===== config.mk =====
export PLATFORM = asap7
export DESIGN_NAME = addsub_arbiter
export DESIGN_NICKNAME = d
export VERILOG_FILES = /design/src/rtl/addsub_arbiter.sv
export SDC_FILE = /design/constraint.sdc
export NUM_CORES = 1
export LEC_CHECK = 0
export ABC_AREA = 0
export BUFFER_PORTS_ARGS = -buffer_cell BUFx2_ASAP7_75t_R
export CAP_MARGIN = 0
export CORE_UTILIZATION = 34
export CORNER = BC
export DETAILED_ROUTE_END_ITERATION = 8
export MAX_ROUTING_LAYER = M5
export PLACE_DENSITY = 0.72
export SYNTH_ARGS = -nofsm -noshare
export SYNTH_HDL_FRONTEND = slang
export SYNTH_SLANG_ARGS = --single-unit

===== constraint.sdc =====
# times in ps, capacitances in fF
create_clock -name clk -period 330 [get_ports clk]
set_input_delay 49.5 -clock clk [delete_from_list [all_inputs] [get_ports clk]]
set_output_delay 49.5 -clock clk [all_outputs]
set_load 1 [all_outputs]

===== src/rtl/addsub_arbiter.sv =====
// Two-requester round-robin front end for a shared 32-bit add/sub datapath.
// One operation in flight; the result is captured after a fixed settle time.
module addsub_arbiter #(
  parameter int unsigned SETTLE_CYCLES = 4
) (
  input  logic        clk,
  input  logic        rst,
  input  logic        req0_valid,
  input  logic [31:0] req0_a,
  input  logic [31:0] req0_b,
  input  logic        req0_sub,
  output logic        req0_ready,
  input  logic        req1_valid,
  input  logic [31:0] req1_a,
  input  logic [31:0] req1_b,
  input  logic        req1_sub,
  output logic        req1_ready,
  output logic [31:0] dp_a,
  output logic [31:0] dp_b,
  output logic        dp_sub,
  input  logic [31:0] dp_ans,
  input  logic        dp_cout,
  input  logic        dp_v,
  output logic        resp_valid,
  input  logic        resp_ready,
  output logic        resp_id,
  output logic [31:0] resp_ans,
  output logic        resp_cout,
  output logic        resp_v,
  output logic        busy,
  output logic [15:0] ovf_count
);

  typedef enum logic [1:0] {StIdle, StSettle, StResp} state_e;

  state_e      state_q, state_d;
  logic        last_grant_q, last_grant_d;
  logic        owner_q, owner_d;
  logic [3:0]  cnt_q, cnt_d;
  logic [31:0] dp_a_q, dp_a_d;
  logic [31:0] dp_b_q, dp_b_d;
  logic        dp_sub_q, dp_sub_d;
  logic        resp_valid_q, resp_valid_d;
  logic        resp_id_q, resp_id_d;
  logic [31:0] resp_ans_q, resp_ans_d;
  logic        resp_cout_q, resp_cout_d;
  logic        resp_v_q, resp_v_d;
  logic [15:0] ovf_q, ovf_d;

  logic gnt0, gnt1;

  // On a tie the requester that was not served last wins.
  always_comb begin
    gnt0 = req0_valid && (!req1_valid || last_grant_q);
    gnt1 = req1_valid && (!req0_valid || !last_grant_q);
  end

  assign req0_ready = (state_q == StIdle) && !rst && gnt0;
  assign req1_ready = (state_q == StIdle) && !rst && gnt1;

  always_comb begin
    state_d      = state_q;
    last_grant_d = last_grant_q;
    owner_d      = owner_q;
    cnt_d        = cnt_q;
    dp_a_d       = dp_a_q;
    dp_b_d       = dp_b_q;
    dp_sub_d     = dp_sub_q;
    resp_valid_d = resp_valid_q;
    resp_id_d    = resp_id_q;
    resp_ans_d   = resp_ans_q;
    resp_cout_d  = resp_cout_q;
    resp_v_d     = resp_v_q;
    ovf_d        = ovf_q;

    unique case (state_q)
      StIdle: begin
        if (gnt0 || gnt1) begin
          dp_a_d       = gnt1 ? req1_a   : req0_a;
          dp_b_d       = gnt1 ? req1_b   : req0_b;
          dp_sub_d     = gnt1 ? req1_sub : req0_sub;
          last_grant_d = gnt1;
          owner_d      = gnt1;
          cnt_d        = 4'(SETTLE_CYCLES);
          state_d      = StSettle;
        end
      end
      StSettle: begin
        cnt_d = cnt_q - 4'd1;
        // <= 1 also recovers if the counter was ever left at zero.
        if (cnt_q <= 4'd1) begin
          cnt_d        = 4'd0;
          resp_ans_d   = dp_ans;
          resp_cout_d  = dp_cout;
          resp_v_d     = dp_v;
          resp_id_d    = owner_q;
          resp_valid_d = 1'b1;
          state_d      = StResp;
        end
      end
      StResp: begin
        if (resp_ready) begin
          resp_valid_d = 1'b0;
          if (resp_v_q && (ovf_q != 16'hFFFF)) begin
            ovf_d = ovf_q + 16'd1;
          end
          state_d = StIdle;
        end
      end
      default: state_d = StIdle;
    endcase
  end

  always_ff @(posedge clk) begin
    if (rst) begin
      state_q      <= StIdle;
      last_grant_q <= 1'b1;
      owner_q      <= 1'b0;
      cnt_q        <= 4'd0;
      dp_a_q       <= 32'd0;
      dp_b_q       <= 32'd0;
      dp_sub_q     <= 1'b0;
      resp_valid_q <= 1'b0;
      resp_id_q    <= 1'b0;
      resp_ans_q   <= 32'd0;
      resp_cout_q  <= 1'b0;
      resp_v_q     <= 1'b0;
      ovf_q        <= 16'd0;
    end else begin
      state_q      <= state_d;
      last_grant_q <= last_grant_d;
      owner_q      <= owner_d;
      cnt_q        <= cnt_d;
      dp_a_q       <= dp_a_d;
      dp_b_q       <= dp_b_d;
      dp_sub_q     <= dp_sub_d;
      resp_valid_q <= resp_valid_d;
      resp_id_q    <= resp_id_d;
      resp_ans_q   <= resp_ans_d;
      resp_cout_q  <= resp_cout_d;
      resp_v_q     <= resp_v_d;
      ovf_q        <= ovf_d;
    end
  end

  assign dp_a       = dp_a_q;
  assign dp_b       = dp_b_q;
  assign dp_sub     = dp_sub_q;
  assign resp_valid = resp_valid_q;
  assign resp_id    = resp_id_q;
  assign resp_ans   = resp_ans_q;
  assign resp_cout  = resp_cout_q;
  assign resp_v     = resp_v_q;
  assign busy       = (state_q != StIdle);
  assign ovf_count  = ovf_q;

endmodule


==> Implementation_results.wiki, run 1 <==
{| class="wikitable"
! Metric !! Value
|-
| Status || finished, final reports clean
|-
| Slew HR || 41.8%
|-
| Maximum fanout along the worst path || 37
|-
| Total overflow reported by the global router || 0
|-
| Nature of the critical path startpoint || flop
|-
| Critical path's top delay family || compound AO/OA/AOI/OAI gates
|-
| Sequential cell area || 36.5 sq um
|-
| Worst Tran Pin Value || 186 ps
|-
| Arrival time of the worst setup path || around 230 ps
|-
| Pin count of the biggest net entering global routing || 70
|-
| DRT Wirelength || roughly 2.2 mm
|-
| Number of clock sinks || around 130
|-
| Vert. Die Dim || 18.1 um
|-
| Post-CTS Resized || 0
|-
| Cell with the biggest individual delay on the critical path || OA21x2_ASAP7_75t_R
|-
| Min-delay worst type || primary input to flop
|-
| Final count of negative-setup-slack endpoints || 0
|-
| Vias per std cell || 6.36
|-
| CTS tree || done
|-
| Unique cell type count in the Yosys netlist || 31
|-
| Placer's final routability congestion estimate || 0.600
|-
| Full die area || ~330 sq um
|-
| Multi-input logic area || 41.4 sq um
|-
| Clock H-tree levels || 4
|-
| Final count of hold timing violations || 0
|-
| Synth-to-layout area growth || 31.7%
|-
| Primary FF master, synth || DFFHQNx1_ASAP7_75t_R
|-
| CTS hold repair buffers || 0
|-
| Final WS setup || approximately 55 ps
|-
| DR vias || 7132
|-
| Post-synth net total || 897
|-
| Power per cell area || about 17000 nW/um^2
|-
| Number of instances in the placed design || 1089
|-
| Classification of the worst setup path || flop to output pin
|-
| Post-route minimum period || 275 ps
|-
| Final #Nets || roughly 1200
|-
| Via count of the first global-routing pass || 6687
|-
| Largest clock skew in the final design || between 3 and 4 ps
|-
| Sum of negative setup slack || 0 ps
|-
| DRT Pass-1 Iters || 3
|-
| Crit path buffers/inverters || 2
|-
| Peak supply drop || 6640 uV
|-
| Unrepaired setup endpoints after global routing || false
|-
| Power, Total || roughly 2000 uW
|-
| HPWL Detailed || 1.63 mm
|-
| CTS Root Cell || BUFx4_ASAP7_75t_R
|-
| Number of port buffers || 288
|-
| Worst-Skew Late Latency || just over 60 ps
|-
| Antenna cell count || 0
|-
| Gate Count Post-Synth || 728
|-
| Total global routing track utilization || 10.4%
|-
| Leakage component of the power || between 0.07 and 0.08 uW
|-
| Maximum single-stage delay on the critical path || 49 ps
|-
| Dpl cell area || around 110 sq um
|-
| Seq cells post-synth || 125
|-
| Total number of placement rows || a little under 60
|-
| Post-CTS repair timing setup buffer count || 0
|-
| Core region area || approximately 250 sq um
|-
| Proportion of synthesized chip area in sequential cells || just over 40%
|-
| Worst path cell trace || OA21x2, BUFx6f, AND3x1, BUFx2
|-
| I/O pin count || 289
|-
| Per-cell routed wire length || 1.97 um
|-
| Initial core utilization || between 30% and 40%
|-
| Final cell count without fillers || 1121
|-
| Post-route fraction of the period consumed by the critical path || 83.2%
|-
| Data required, critical path || approximately 280 ps
|-
| Floorplan die width || 18.1 um
|-
| Total number of yosys warnings || 1
|-
| Post-synthesis instance area || 87.6 sq um
|-
| Fin area || 115 sq um
|-
| Count of maximum capacitance violations || 0
|-
| Maximum clock frequency || 3.64 GHz
|-
| Buffer levels on the longest clock path || 2
|-
| Fraction of layout cells with a size suffix above 1 || 62.8%
|-
| Wire length of the first global-routing pass || 3.37 mm
|-
| Async set-reset flop share out of synthesis || 0%
|-
| Starting DRT DRC Count || 106
|-
| Worst setup slack before clock tree synthesis || 87.0 ps
|-
| DRC errors left || 0
|-
| Average instance area after synthesis || approximately 0.12 sq um
|-
| Endpoint type of the worst setup path || output pin
|-
| Final-layout fill cell count || 1297
|-
| Number of CTS-inserted buffers || 17
|-
| Reg clk slew, reported paths || 14 ps
|-
| Fin. max-slew vios || 0
|-
| Final ANT Viol Nets || 0
|}
-- worst paths after layout --
check,startpoint,to,slack (ps),cells past startpoint
hold reg to reg,ovf_count[15]$_SDFFE_PP0P_,ovf_count[15]$_SDFFE_PP0P_,39,1
setup reg to reg,state_q[0]$_SDFFE_PP0P_,ovf_count[13]$_SDFFE_PP0P_,91,5
hold / removal,dp_ans[1],resp_ans[1]$_SDFFE_PP0P_,6,2
setup / recovery,last_grant_q$_SDFFE_PP1P_,req1_ready,55,4
-- Yosys cell counts (all sizes together), types with 4 or more instances --
cell	n	area [sq um]
AOI21	4	0.467
BUF	54	4.16
AND3	9	0.802
NAND2	7	0.612
OR4	7	0.744
OAI21	7	0.816
INV	129	5.64
AND2	136	12.0
NOR2	5	0.437
DFFHQN	125	36.5
OA21	5	0.510
OA211	109	12.7
OR3	75	6.69
OR2	42	3.76
-- sequential cells by signal, indices dropped and copies added (netlist names), 2 cells and up --
| signal | cells |
|---|---|
| cnt_q | 4 |
| dp_a | 32 |
| state_q | 2 |
| dp_b | 32 |
| resp_ans | 32 |
| ovf_count | 16 |
-- cell usage in the layout (no fill, tap or decap), drive strengths merged, types with 3 or more instances in the layout --
cell | Yosys | routed
BUF | 54 | 317
INV | 129 | 137
AND2 | 136 | 136
DFFHQN | 125 | 125
OA211 | 109 | 109
OR3 | 75 | 75
OR2 | 42 | 42
AND3 | 9 | 9
NAND2 | 7 | 7
OAI21 | 7 | 7
OR4 | 7 | 7
OA21 | 5 | 5
NOR2 | 5 | 5
AOI21 | 4 | 4
CKINVDC | 0 | 4
OR5 | 3 | 3
-- power breakdown --
group | internal [uW] | switching (uW)
combinational | 312 | 229
clock | 406 | 298
sequential | 700 | 27.1
-- worst register-to-register path, stage by stage, from the launching register on --
cell and delay [ps]:
DFFHQNx1_ASAP7_75t_R 52, INVx1_ASAP7_75t_R 22, OR4x1_ASAP7_75t_R 48, OR4x1_ASAP7_75t_R 58, OR3x4_ASAP7_75t_R 43, AND3x2_ASAP7_75t_R 14
-- routing by layer --
layer  vias up  global-route usage (%)  wire, um
M1        2896                       -         -
M2        3567                    18.1       845
M3         502                    13.5       882
M4         167                    4.87       319
M5           0                    3.59       167
M6           0                       -         0
M7           -                       -         0
-- through the flow --
step	utilization [%]	hold slack [ps]
floorplan	-	37.5
global placement	42.8	38.4
detailed placement	42.8	39.0
CTS	45.3	2.85
global route	45.3	1.97
finish	45.3	6.46
-- kinds of logic (layout without fill, tap and decap cells) --
kind of cell | after synthesis | in the layout | share of synthesized area (%)
AND/OR/NAND/NOR | 288 | 288 | 29.5
AO/OA/AOI/OAI | 131 | 131 | 17.5
flip-flops | 125 | 125 | 41.6
XOR/XNOR | 1 | 1 | 0.183
buffers and inverters | 183 | 458 | 11.2
-- area by class of cell --
| type | count | share of cell area (%) |
|---|---|---|
| Tap cell | 118 | 2.98 |
| Clock inverter | 12 | 1.91 |
| Multi-Input combinational cell | 420 | 35.9 |
| Inverter | 129 | 4.91 |
| Timing Repair Buffer | 297 | 19.0 |
| Clock buffer | 20 | 3.78 |
| Sequential cell | 125 | 31.6 |
No activity file was read; power rests on OpenSTA's default activity.
==> inputs of run 2 (changes only) <==
- PLACE_DENSITY: 0.72 -> 0.74
- clock period: 330 -> 225 ps (I/O delays scaled with it)
==> run 2 against run 1 <==
Register-to-register slack worse by 77 ps. Non-clock buffer count is 64 higher. Core utilization rose by 2.1 points. Hold slack lost 3.5 ps. Global-route usage grew 0.34 points. Critical path depth stayed put. Critical path type unchanged. Critical endpoint unchanged. Largest power group is now clock.
==> Implementation_results.wiki, run 2 (synthesized netlist as in run 1, its figures left out) <==
{| class="wikitable"
! Metric !! Value
|-
| Count of maximum capacitance violations || 0
|-
| Full die area || roughly 330 sq um
|-
| Slew HR || 68.0%
|-
| Number of clock sinks || ~130
|-
| Worst Tran Pin Value || 103 ps
|-
| Vias per std cell || 6.29
|-
| Share of the core filled with cells || 47.5%
|-
| Highest-utilization routing layer at the global route stage || M2
|-
| I/O pin count || 289
|-
| Clock H-tree levels || 4
|-
| Placer's final routability congestion estimate || a little over 0.6
|-
| GR Layer Usage M3 || between 10 and 15%
|-
| Unrepaired setup endpoints after global routing || false
|-
| Data required, critical path || 191 ps
|-
| Nature of the critical path startpoint || flop
|-
| Cell with the biggest individual delay on the critical path || DFFHQNx1_ASAP7_75t_R
|-
| Initial core utilization || between 30 and 40%
|-
| Status || finished, final reports clean
|-
| Fraction of layout cells with a size suffix above 1 || roughly two thirds
|-
| Number of CTS-inserted buffers || 17
|-
| Wire length of the first global-routing pass || ~3.5 mm
|-
| Final count of negative-setup-slack endpoints || 0
|-
| Core region area || 255 sq um
|-
| Synth-to-layout area growth || 37.9%
|-
| Via count of the first global-routing pass || 7063
|-
| Classification of the worst setup path || flop to output pin
|-
| Global routing usage on M4 || 4.64%
|-
| Power per cell area || between 20000 and 30000 nW/um^2
|-
| Final cell count without fillers || 1185
|-
| Multi-input logic area || 41.4 sq um
|-
| Total overflow reported by the global router || 0
|-
| Pin count of the biggest net entering global routing || 59
|-
| Vert. Die Dim || between 15 and 20 um
|-
| Final ANT Viol Nets || 0
|-
| Worst-Skew Late Latency || roughly 63 ps
|-
| HPWL Detailed || 1.70 mm
|-
| Most common library cell in the layout ignoring fill and taps || BUFx2_ASAP7_75t_R
|-
| Crit path buffers/inverters || 2
|-
| M2 global-route usage || 18.4%
|-
| Number of cells on the critical path || 4
|-
| Number of port buffers || 288
|-
| Min-delay worst type || primary input to flop
|-
| Maximum clock frequency || 4.63 GHz
|-
| Largest clock skew in the final design || 5.54 ps
|-
| Floorplan die width || roughly 18 um
|-
| DRC errors left || 0
|-
| Cell depth of the worst hold path || 3
|-
| Leakage component of the power || roughly 0.083 uW
|-
| Arrival time of the worst setup path || ~180 ps
|-
| Peak supply drop || 9990 uV
|-
| Number of cell instances on the worst register-to-register path || 6
|-
| Starting DRT DRC Count || 181
|-
| Number of instances in the placed design || 1105
|-
| DRT Pass-1 Iters || 3
|-
| Final #Nets || 1223
|-
| Maximum single-stage delay on the critical path || 40 ps
|-
| DRT Wirelength || between 2 and 2.5 mm
|-
| CTS Root Cell || BUFx4_ASAP7_75t_R
|-
| Post-route fraction of the period consumed by the critical path || 96.0%
|-
| Sequential cell area || 36.5 sq um
|-
| Critical path's top delay family || flip-flops
|-
| Fin. max-slew vios || 0
|-
| Maximum fanout along the worst path || 17
|-
| Final count of hold timing violations || 0
|-
| Antenna cell count || 0
|-
| Worst path cell trace || OA21x2, BUFx4f, AND3x1, BUFx2
|-
| Post-route minimum period || 216 ps
|-
| Endpoint type of the worst setup path || output pin
|-
| Per-cell routed wire length || 1.94 um
|-
| CTS tree || done
|-
| Sum of negative setup slack || 0 ps
|-
| DR vias || 7456
|-
| Buffer levels on the longest clock path || 2
|-
| Most used cells in the layout excluding fill and tap cells || BUFx2_ASAP7_75t_R, AND2x2_ASAP7_75t_R, INVx1_ASAP7_75t_R, DFFHQNx1_ASAP7_75t_R, OA211x2_ASAP7_75t_R
|-
| Reg clk slew, reported paths || 12 ps
|-
| Total global routing track utilization || 10.8%
|-
| Final-layout fill cell count || 1246
|-
| Total number of placement rows || approximately 60
|}
run 2: through the flow:
step / worst slack (ps) / hold slack (ps) / cell area (sq um) / power (uW)
final: 9.06 / 2.97 / 121 / 3070
after global routing: 1.69 / 0.0725 / 121 / 3160
after CTS: 5.67 / 0.437 / 120 / 3080
after detailed placement: 13.2 / 38.7 / 111 / 1900
after global placement: 13.7 / 38.4 / 111 / 1900
after floorplan: 21.1 / 37.5 / 87.6 / 1660
run 2: area by class of cell:
type | instances | share of cell area, %
inverter | 129 | 4.68
multi-input combinational | 420 | 34.3
timing repair buffer | 361 | 22.6
tap | 118 | 2.85
clock inverter | 6 | 0.483
sequential | 125 | 30.2
clock buffer | 26 | 5.01
run 2: timing repair:
item	4_1_cts	5_1_grt
hold endpoints to repair	40	14
endpoints found under the setup margin	1	0
setup buffers	1	0
hold buffers	35	12
resized for setup	1	0
run 2: power by group:
part           internal [uW]  switching [uW]
Combinational            483             348
Clock                    785             392
Sequential              1030            39.1
run 2: worst paths after layout:
| path | from | end | slack [ps] |
|---|---|---|---|
| worst min register to register | ovf_count[15]$_SDFFE_PP0P_ | ovf_count[15]$_SDFFE_PP0P_ | 39 |
| worst max-delay path | last_grant_q$_SDFFE_PP1P_ | req1_ready | 9 |
| worst max register to register | ovf_count[1]$_SDFFE_PP0P_ | ovf_count[13]$_SDFFE_PP0P_ | 14 |
| worst min-delay path | dp_ans[16] | resp_ans[16]$_SDFFE_PP0P_ | 3 |
run 2: worst register-to-register path, stage by stage (launching register included):
cell                  delay (ps)
DFFHQNx1_ASAP7_75t_R          42
OR2x2_ASAP7_75t_R             24
OR5x1_ASAP7_75t_R             46
OR4x1_ASAP7_75t_R             36
BUFx3_ASAP7_75t_R             24
OAI21x1_ASAP7_75t_R           11
AND3x2_ASAP7_75t_R            21
run 2: layer usage:
metal | vias to the layer above | wire (um)
M6 | 0 | 0
M5 | 0 | 197
M1 | 3024 | -
M3 | 530 | 915
M2 | 3728 | 868
M7 | - | 0
M4 | 174 | 320
==> inputs of run 3 (changes only) <==
- CTS_BUF_LIST: unset -> BUFx8_ASAP7_75t_R BUFx16f_ASAP7_75t_R
==> run 3 against run 2 <==
Design area is 0.13% higher. Clock skew is 0.57 ps lower. Worst setup slack worse by 0.17 ps. Maximum frequency hardly changed.
==> Implementation_results.wiki, run 3 (synthesized netlist as in run 1, its figures left out) <==
{| class="wikitable"
! Metric !! Value
|-
| Per-cell routed wire length || 1.94 um
|-
| Arrival time of the worst setup path || about 180 ps
|-
| M4 routed wirelength || just over 300 um
|-
| Antenna cell count || 0
|-
| Pin count of the biggest net entering global routing || 59
|-
| Power per cell area || 26700 nW/um^2
|-
| M2 routed wirelength after detailed routing || 864 um
|-
| Sum of M3 wire segment lengths after detailed routing || 904 um
|-
| Maximum single-stage delay on the critical path || 39 ps
|-
| Fraction of layout cells with a size suffix above 1 || between 60% and 70%
|-
| Worst path cell trace || OA21x2, BUFx3, AND3x1, BUFx2
|-
| Synth-to-layout area growth || 38.0%
|-
| Worst Tran Pin Value || 102 ps
|-
| Cell with the biggest individual delay on the critical path || DFFHQNx1_ASAP7_75t_R
|-
| Floorplan die width || about 18 um
|-
| DR vias || 7385
|-
| Number of port buffers || 288
|-
| I/O pin count || 289
|-
| Share of power burned in the clock network || between 40 and 50%
|-
| Leakage component of the power || 0.0841 uW
|-
| Unrepaired setup endpoints after global routing || false
|-
| Core region area || 255 sq um
|-
| Vert. Die Dim || 18.1 um
|-
| Nature of the critical path startpoint || flop
|-
| Maximum fanout along the worst path || 17
|-
| Final count of hold timing violations || 0
|-
| Worst-Skew Late Latency || slightly below 60 ps
|-
| Data required, critical path || 191 ps
|-
| Endpoint type of the worst setup path || output pin
|-
| Part of the total power dissipated in combinational logic || about 26%
|-
| Buffer levels on the longest clock path || 2
|-
| Count of maximum capacitance violations || 0
|-
| Internal power || ~2400 uW
|-
| Worst hold margin || about 5.4 ps
|-
| Min-delay worst type || primary input to flop
|-
| Number of clock sinks || between 100 and 150
|-
| Slew HR || 68.1%
|-
| Switching fraction of total power || 25.6%
|-
| Post-route minimum period || 216 ps
|-
| Peak supply drop || 12300 uV
|-
| Total overflow reported by the global router || 0
|-
| Most used cells in the layout excluding fill and tap cells || BUFx2_ASAP7_75t_R, AND2x2_ASAP7_75t_R, INVx1_ASAP7_75t_R, DFFHQNx1_ASAP7_75t_R, OA211x2_ASAP7_75t_R
|-
| Sum of negative setup slack || 0 ps
|-
| Switching pwr || approximately 830 uW
|-
| Classification of the worst setup path || flop to output pin
|-
| Status || finished, final reports clean
|-
| DRT Pass-1 Iters || 3
|-
| Final cell count without fillers || 1173
|-
| Number of instances in the placed design || around 1100
|-
| Number of CTS-inserted buffers || 17
|-
| Most common library cell in the layout ignoring fill and taps || BUFx2_ASAP7_75t_R
|-
| Full die area || 326 sq um
|-
| Initial core utilization || 34.4%
|-
| Max Used Layer || M5
|-
| Vias per std cell || 6.30
|-
| Post-route fraction of the period consumed by the critical path || 96.1%
|-
| Clock H-tree levels || 4
|-
| Final ANT Viol Nets || 0
|-
| Via count of the first global-routing pass || about 7000
|-
| Critical path's top delay family || flip-flops
|-
| Fin. max-slew vios || 0
|-
| CTS Root Cell || BUFx8_ASAP7_75t_R
|-
| Worst setup slack before clock tree synthesis || 13.2 ps
|-
| Final count of negative-setup-slack endpoints || 0
|-
| Final #Nets || 1211
|-
| DRT Wirelength || 2.28 mm
|-
| Share of the core filled with cells || 47.5%
|-
| Reg clk slew, reported paths || 10 ps
|-
| Crit path buffers/inverters || 2
|-
| Total global routing track utilization || around 11%
|-
| Starting DRT DRC Count || 161
|-
| Wire length of the first global-routing pass || 3.47 mm
|-
| Post-CTS Resized || 0
|-
| Largest clock skew in the final design || a little under 5 ps
|-
| Maximum clock frequency || 4.63 GHz
|-
| DRC errors left || 0
|-
| Sequential fraction of design power || 33.1%
|-
| Final WS setup || 8.89 ps
|-
| CTS tree || done
|-
| Placer's final routability congestion estimate || 0.620
|-
| HPWL Detailed || 1.70 mm
|-
| Total number of placement rows || 59
|}
==> run 3: cell types whose count changed in the layout (fill, tap and decap cells not counted) <==
cell                 change
BUFx3_ASAP7_75t_R        +1
BUFx4_ASAP7_75t_R        -1
BUFx24_ASAP7_75t_R       -4
BUFx8_ASAP7_75t_R        +3
BUFx2_ASAP7_75t_R       -12
BUFx10_ASAP7_75t_R      -16
INVx2_ASAP7_75t_R        +3
BUFx4f_ASAP7_75t_R       -3
BUFx16f_ASAP7_75t_R     +20
BUFx12_ASAP7_75t_R       -3
==> run 3: metal layers <==
layer / global-route usage (%) / vias to the layer above
M1: - / 3000
M2: 18.5 / 3691
M6: - / 0
M4: 4.55 / 178
M3: 14.0 / 516
M7: - / -
M5: 4.15 / 0
==> run 3: power by group through the flow <==
stage,sequential (uW),clock (uW),combinational [uW]
4_1_cts,1070,1350,831
6_report,1070,1340,825
3_3_place_gp,1090,0,808
5_1_grt,1070,1380,868
2_1_floorplan,1090,0,569
3_5_place_dp,1090,0,812
==> run 3: timing repair <==
action                     CTS  global route
hold buffers                35             0
hold endpoints to repair    38             0
setup endpoints to repair    1             0
setup buffers                1             0
==> run 3: final cells by class <==
class / count / area (sq um)
timing repair buffer: 349 / 26.3
clock inverter: 9 / 0.758
inverter: 129 / 5.66
fill: 1268 / 134
multi-input combinational: 420 / 41.4
clock buffer: 23 / 6.94
sequential: 125 / 36.5
tap: 118 / 3.44
==> run 3: through the flow <==
step / total power (uW) / cell area [sq um]
4_1_cts: 3250 / 121
6_report: 3230 / 121
5_1_grt: 3330 / 121
3_3_place_gp: 1900 / 111
2_1_floorplan: 1660 / 87.6
3_5_place_dp: 1900 / 111
==> run 3: tightest hold or removal path: stages <==
cell and delay, ps:
BUFx2_ASAP7_75t_R 10, BUFx2_ASAP7_75t_R 21, AOI21x1_ASAP7_75t_R 8
==> run 3: final timing paths <==
kind | start | endpoint | slack (ps) | cells past startpoint
worst max-delay path | last_grant_q$_SDFFE_PP1P_ | req1_ready | 9 | 4
worst min-delay path | rst | ovf_count[15]$_SDFFE_PP0P_ | 5 | 3
worst max register to register | ovf_count[1]$_SDFFE_PP0P_ | ovf_count[13]$_SDFFE_PP0P_ | 13 | 6
worst min register to register | ovf_count[15]$_SDFFE_PP0P_ | ovf_count[15]$_SDFFE_PP0P_ | 39 | 1
